<file path="config.mk">
export PLATFORM = asap7
export DESIGN_NAME = alu_arbiter
export DESIGN_NICKNAME = d
export VERILOG_FILES = /design/src/rtl/alu_arbiter.sv
export SDC_FILE = /design/constraint.sdc
export NUM_CORES = 1
export LEC_CHECK = 0
export BUFFER_PORTS_ARGS = -buffer_cell BUFx2_ASAP7_75t_R
export CAP_MARGIN = 5
export CORE_UTILIZATION = 50
export CORNER = TC
export CTS_BUF_LIST = BUFx2_ASAP7_75t_R BUFx4_ASAP7_75t_R BUFx8_ASAP7_75t_R
export CTS_CLUSTER_DIAMETER = 25
export CTS_CLUSTER_SIZE = 10
export DETAILED_ROUTE_END_ITERATION = 6
export GPL_TIMING_DRIVEN = 0
export PLACE_DENSITY = 0.85
export SETUP_SLACK_MARGIN = 30.0
export SLEW_MARGIN = 5
export SYNTH_ARGS = -nofsm -noshare
export SYNTH_HDL_FRONTEND = slang
export SYNTH_SLANG_ARGS = --single-unit
export TNS_END_PERCENT = 50
</file>
<file path="constraint.sdc">
# times in ps, capacitances in fF
create_clock -name clk -period 580 [get_ports clk]
set_clock_uncertainty 10 [all_clocks]
set_input_delay 58 -clock clk [delete_from_list [all_inputs] [get_ports clk]]
set_output_delay 58 -clock clk [all_outputs]
set_load 5 [all_outputs]
</file>
<file path="src/rtl/alu_arbiter.sv">
// Two-requester front end for a single shared ALU.
// Each accepted operation takes one EXEC cycle, then its result waits in
// RESP until the owning requester takes it. Ties alternate between ports.

// Combinational ALU: AND, OR, ADD, SUB, SLT.
// ADD/SUB report signed overflow and the adder carry out. For SUB the carry is
// that of A + ~B + 1, so CarryOut=1 means "no borrow" (A >= B unsigned).
// SLT reports the flags of the subtraction it is built on.
// Illegal op codes give Result=0 with both flags low.
module alu #(
    parameter int DATA_WIDTH = 32
) (
    input  logic [DATA_WIDTH-1:0] A,
    input  logic [DATA_WIDTH-1:0] B,
    input  logic [2:0]            ALUop,
    output logic                  Overflow,
    output logic                  CarryOut,
    output logic                  Zero,
    output logic [DATA_WIDTH-1:0] Result
);

    localparam int MSB = DATA_WIDTH - 1;

    logic [DATA_WIDTH:0] add_sum;
    logic [DATA_WIDTH:0] sub_diff;
    logic                add_ovf;
    logic                sub_ovf;

    assign add_sum  = {1'b0, A} + {1'b0, B};
    assign sub_diff = {1'b0, A} + {1'b0, ~B} + (DATA_WIDTH + 1)'(1);

    // Signed overflow: operands agree (ADD) or differ (SUB) in sign, result sign flips.
    assign add_ovf = (A[MSB] == B[MSB]) && (add_sum[MSB] != A[MSB]);
    assign sub_ovf = (A[MSB] != B[MSB]) && (sub_diff[MSB] != A[MSB]);

    // Operation select.
    always_comb begin
        // NOTE: every output gets a default before the case so that no path
        // leaves it unassigned; a missing default here infers a latch.
        Result   = '0;
        Overflow = 1'b0;
        CarryOut = 1'b0;
        case (ALUop)
            3'b000: Result = A & B;
            3'b001: Result = A | B;
            3'b010: begin
                Result   = add_sum[MSB:0];
                Overflow = add_ovf;
                CarryOut = add_sum[DATA_WIDTH];
            end
            3'b110: begin
                Result   = sub_diff[MSB:0];
                Overflow = sub_ovf;
                CarryOut = sub_diff[DATA_WIDTH];
            end
            3'b111: begin
                // Sign of the true difference, corrected for overflow.
                Result   = {{(DATA_WIDTH - 1){1'b0}}, sub_diff[MSB] ^ sub_ovf};
                Overflow = sub_ovf;
                CarryOut = sub_diff[DATA_WIDTH];
            end
            default: ;
        endcase
    end

    assign Zero = (Result == '0);

endmodule

module alu_arbiter #(
    parameter int DATA_WIDTH = 32
) (
    input  logic                  clk,
    input  logic                  rst,
    input  logic                  req0_valid,
    input  logic                  req1_valid,
    output logic                  req0_ready,
    output logic                  req1_ready,
    input  logic [DATA_WIDTH-1:0] req0_A,
    input  logic [DATA_WIDTH-1:0] req0_B,
    input  logic [DATA_WIDTH-1:0] req1_A,
    input  logic [DATA_WIDTH-1:0] req1_B,
    input  logic [2:0]            req0_op,
    input  logic [2:0]            req1_op,
    output logic                  resp0_valid,
    output logic                  resp1_valid,
    input  logic                  resp0_ready,
    input  logic                  resp1_ready,
    output logic [DATA_WIDTH-1:0] resp_result,
    output logic                  resp_zero,
    output logic                  resp_overflow,
    output logic                  resp_carryout,
    output logic                  resp_err
);

    localparam logic [1:0] IDLE = 2'b00;
    localparam logic [1:0] EXEC = 2'b01;
    localparam logic [1:0] RESP = 2'b10;

    logic [1:0]            state;
    logic                  last_grant;
    logic                  grant_sel;
    logic                  grant_id;
    logic                  accept;
    logic                  resp_take;

    logic [DATA_WIDTH-1:0] op_a;
    logic [DATA_WIDTH-1:0] op_b;
    logic [2:0]            op_code;
    logic                  op_legal;
    logic                  op_logic;

    logic [DATA_WIDTH-1:0] alu_result;
    logic                  alu_zero;
    logic                  alu_overflow;
    logic                  alu_carryout;

    logic [DATA_WIDTH-1:0] res_result;
    logic                  res_zero;
    logic                  res_overflow;
    logic                  res_carryout;
    logic                  res_err;

    // Round-robin pick: a lone valid wins; on a tie the port not granted last wins.
    always_comb begin
        grant_sel = 1'b0;
        if (req0_valid && req1_valid) begin
            grant_sel = ~last_grant;
        end else if (req1_valid) begin
            grant_sel = 1'b1;
        end
    end

    // Ready only while idle and out of reset, so at most one port sees it.
    assign req0_ready = (state == IDLE) && !rst && req0_valid && !grant_sel;
    assign req1_ready = (state == IDLE) && !rst && req1_valid &&  grant_sel;
    assign accept     = req0_ready || req1_ready;

    // Only the owner of the pending result can release it.
    assign resp_take  = grant_id ? resp1_ready : resp0_ready;

    assign resp0_valid   = (state == RESP) && !grant_id;
    assign resp1_valid   = (state == RESP) &&  grant_id;
    assign resp_result   = res_result;
    assign resp_zero     = res_zero;
    assign resp_overflow = res_overflow;
    assign resp_carryout = res_carryout;
    assign resp_err      = res_err;

    // Classify the latched op code: legal set, and the logic ops with no arithmetic flags.
    always_comb begin
        op_legal = 1'b0;
        case (op_code)
            3'b000, 3'b001, 3'b010, 3'b110, 3'b111: op_legal = 1'b1;
            default: ;
        endcase
        op_logic = (op_code[2:1] == 2'b00);
    end

    alu #(
        .DATA_WIDTH (DATA_WIDTH)
    ) u_alu (
        .A        (op_a),
        .B        (op_b),
        .ALUop    (op_code),
        .Overflow (alu_overflow),
        .CarryOut (alu_carryout),
        .Zero     (alu_zero),
        .Result   (alu_result)
    );

    // Control FSM with operand and response registers.
    always_ff @(posedge clk or posedge rst) begin
        if (rst) begin
            state        <= IDLE;
            last_grant   <= 1'b1;
            grant_id     <= 1'b0;
            op_a         <= '0;
            op_b         <= '0;
            op_code      <= '0;
            res_result   <= '0;
            res_zero     <= 1'b0;
            res_overflow <= 1'b0;
            res_carryout <= 1'b0;
            res_err      <= 1'b0;
        end else begin
            // NOTE: non-blocking assignments here so every register samples the
            // pre-edge values; blocking ones would let later lines see new state.
            case (state)
                IDLE: begin
                    if (accept) begin
                        op_a       <= grant_sel ? req1_A  : req0_A;
                        op_b       <= grant_sel ? req1_B  : req0_B;
                        op_code    <= grant_sel ? req1_op : req0_op;
                        grant_id   <= grant_sel;
                        last_grant <= grant_sel;
                        state      <= EXEC;
                    end
                end
                EXEC: begin
                    res_err      <= !op_legal;
                    res_result   <= op_legal ? alu_result : '0;
                    res_zero     <= op_legal ? alu_zero : 1'b1;
                    res_overflow <= op_legal && !op_logic && alu_overflow;
                    res_carryout <= op_legal && !op_logic && alu_carryout;
                    state        <= RESP;
                end
                RESP: begin
                    if (resp_take) begin
                        state <= IDLE;
                    end
                end
                default: state <= IDLE;
            endcase
        end
    end

endmodule

</file>
==> results.py <==
metrics = {
    "outcome": {
        "status": "complete, no violations",
    },
    "cells_and_area": {
        "final_nets": 1827,
        "regArea_um2": 40.6,
        "final_common_cell": "BUFx2",
        "finish.utilization": 0.585,
        "syn_to_final_growth_pct": 15.3,
        "multi_input_area_um2": 110,
        "n_antenna_cell": 0,
        "drive_above_1_share": 0.456,
        "layout_common_cells": "BUFx2, INVx1, NAND2x1",
        "fillers": 1816,
    },
    "timing": {
        "setup_tns_ps": 0,
        "tightest_slew_ps": 132,
        "relSlewSlack": 0.588,
        "grt_setup_unrepaired": "no",
        "period_needed_ps": 547,
        "slew_violations": 0,
        "fin_ws_ps": 33.1,
        "fin_crit_sh": 0.943,
        "fmax_mhz": 1830,
        "hold_viol": 0,
        "setup_viol_count_final": 0,
    },
    "yosys": {
        "syn_area_um2": 168,
        "ys_seq_area_frac": 0.241,
        "yosys.area.top_type": "DFFASRHQNx1",
        "postSynthCellCount": 1380,
        "yosys.area_share.simple": 0.221,
        "ys_top_cells_by_area": "DFFASRHQNx1, OA211x2, NAND2x1, AOI21x1, INVx1",
        "ys_types": 53,
        "yosys.area.top_type_share": 0.241,
        "synth_warnings": 1,
        "synth_comb_area_leader": "compound AO/OA/AOI/OAI gates",
        "synth_seq_cells": 107,
        "syn_area_per_cell_um2": 0.122,
        "synth_xor_xnor_area_share": 0.0740,
        "synthAdderAreaFrac": 0.0423,
        "synth_compound_area_frac": 0.319,
    },
    "clock_tree": {
        "cts_root_buf": "BUFx4",
        "cts_max_level": 3,
        "cts_tree": "built",
        "cts_buffers": 9,
        "cts_sinks": 107,
        "clk_latency_ps": 75,
        "clkTransAtPathRegs_ps": 36,
        "clock_path_buffers": 2,
    },
    "worst_setup_path": {
        "cp-endpoint": "resp_zero",
        "path_depth": 14,
        "crit_arrival_ps": 594,
        "required_ps": 627,
        "r2r-end": "resp_zero",
        "r2r_setup_slack_ps": 33,
        "cp-end-kind": "flip-flop",
        "path_class": "flip-flop to flip-flop",
        "startpoint": "op_a[0]",
        "crit_fanout": 7,
        "path_buf_inv": 1,
        "rr_worst_depth": 14,
        "start_kind": "flip-flop",
        "reg2reg_from": "op_a[0]",
        "path_cells": "BUFx6f > NOR2x1 > FAx1 > MAJx2 > MAJx2 > OAI21x1 > AO21x1 > AND4x1 > OR5x1 > AND5x1 > AND3x1 > AND4x1 > AND5x1 > AO21x2",
        "cpPeakStageDelay_ps": 67,
        "cp_slowest_cell": "DFFASRHQNx1",
        "critPathTopFamily": "simple AND/OR/NAND/NOR gates",
    },
    "drt": {
        "vias_per_cell": 7.79,
        "num_vias": 14200,
        "wl_um": 4260,
        "firstDrtPassIters": 4,
        "postRouteAntennaNets": 0,
        "drc": 0,
        "drtIter0Drc": 456,
        "wl_per_cell_um": 2.33,
    },
    "die": {
        "die-height_um": 20.3,
        "die_w_um": 20.3,
        "dieArea_um2": 413,
        "floorplan.initialDensity": 0.507,
        "core-area_um2": 331,
        "num_rows": 67,
        "ios": 180,
    },
    "global_routing": {
        "grt_pass1_wl_um": 6510,
        "grt_usage": 0.124,
        "grt_max_degree": 42,
        "overflow": 0,
        "grt_pass1_vias": 12900,
    },
    "run": {
        "cap_violations": 0,
    },
    "place": {
        "pre_cts_slack_ps": 25.1,
        "io_buffers": 179,
        "hpwl_um": 3510,
        "routabilityCongestion": 0.628,
    },
    "worst_hold_path": {
        "worst_hold_path_type": "input pin to flip-flop",
    },
}
-- per-stage QoR --
step	instance area, µm²	instances	hold slack (ps)
floorplan	173	1486	46.0
global placement	190	1799	48.2
detailed placement	190	1801	48.6
CTS	193	1820	2.13
global route	194	1824	0.189
finish	194	1824	3.03
-- cells by family after synthesis --
| kind of cell | Yosys count |
|---|---|
| and+or+nand+nor | 407 |
| other | 1 |
| adders and majority gates | 53 |
| DFF | 107 |
| AOI/OAI and AO/OA | 449 |
| xor gates and xnor gates | 77 |
| buffers and inverters | 286 |
-- layer usage --
metal | vias to the layer above | wire length [µm] | global-route usage
M2 | 7561 | 1410 | 0.283
M3 | 1181 | 2040 | 0.248
M6 | 2 | 0 | 0
M7 | - | 4 | 0.00109
M1 | 5285 | - | -
M5 | 6 | 184 | 0.0365
M4 | 169 | 611 | 0.0355
-- layout make-up --
| cell class | count | share of cell area |
|---|---|---|
| Multi-Input combinational cell | 986 | 0.569 |
| Sequential cell | 107 | 0.209 |
| Timing Repair Buffer | 188 | 0.0743 |
| Buffer | 116 | 0.0501 |
| Inverter | 170 | 0.0386 |
| Tie cell | 107 | 0.0242 |
| Tap cell | 134 | 0.0202 |
| Clock inverter | 7 | 0.00941 |
| Clock buffer | 9 | 0.00474 |
-- synthesized netlist by cell type (all sizes together) --
| library cell | number |
|---|---|
| OA33 | 1 |
| AO31 | 1 |
| OR5 | 6 |
| NOR3 | 3 |
| FA | 2 |
| AND5 | 7 |
| INV | 170 |
| OA211 | 107 |
| XNOR2 | 48 |
| OAI22 | 11 |
| TIEHI | 1 |
| AO21 | 61 |
| BUF | 116 |
| AND3 | 35 |
| AO22 | 15 |
| MAJ | 51 |
| AOI211 | 5 |
| AND4 | 33 |
| AO221 | 15 |
| AO211 | 6 |
| OA31 | 1 |
| OA222 | 3 |
| AOI22 | 2 |
| OA21 | 67 |
| NOR2 | 24 |
| OR2 | 49 |
| OR4 | 9 |
| AOI21 | 94 |
| AND2 | 73 |
| NAND2 | 137 |
| XOR2 | 29 |
| OR3 | 28 |
| AO32 | 10 |
| AOI221 | 11 |
| OA22 | 12 |
| DFFASRHQN | 107 |
| NAND3 | 3 |
| OA221 | 1 |
| OAI21 | 26 |
-- timing repair --
| item | in CTS | in global routing |
|---|---|---|
| gates resized for setup | 0 | 0 |
| pin swaps | 0 | 2 |
| setup buffers | 2 | 4 |
| endpoints found under the setup margin | 1 | 1 |
| hold buffers | 1 | 0 |
| hold endpoints to repair | 34 | 0 |
| gates cloned | 0 | 0 |
-- worst register-to-register path, stage delays in order, from the launching register on --
cell         delay (ps)
DFFASRHQNx1          67
BUFx6f               26
NOR2x1               17
FAx1                 38
MAJx2                41
MAJx2                35
OAI21x1              26
AO21x1               33
AND4x1               43
OR5x1                27
AND5x1               39
AND3x1               34
AND4x1               33
AND5x1               39
AO21x2               22
-- state kept, by name, summed over array words and instances, names as in the netlist --
| signal | cells |
|---|---|
| resp_overflow | 1 |
| resp_err | 1 |
| state | 2 |
| op_a | 32 |
| last_grant | 1 |
| op_b | 32 |
| resp_carryout | 1 |
| resp_zero | 1 |
| resp_result | 32 |
| op_code | 3 |
| grant_id | 1 |
-- worst min-delay path by stage --
stage | startpoint | to | depth (start not counted) | slack (ps)
floorplan | resp_err | resp_err | 1 | 46
finish | req0_valid | last_grant | 3 | 3
detailed placement | resp_result[1] | resp_result[1] | 1 | 49
CTS | req0_valid | last_grant | 3 | 2
global placement | resp_result[1] | resp_result[1] | 1 | 48
global route | req0_valid | last_grant | 3 | 0.2
Power is left out: the tool's default activity adds up to more than one toggle a clock period on the data nets, which glitch-free logic cannot reach.
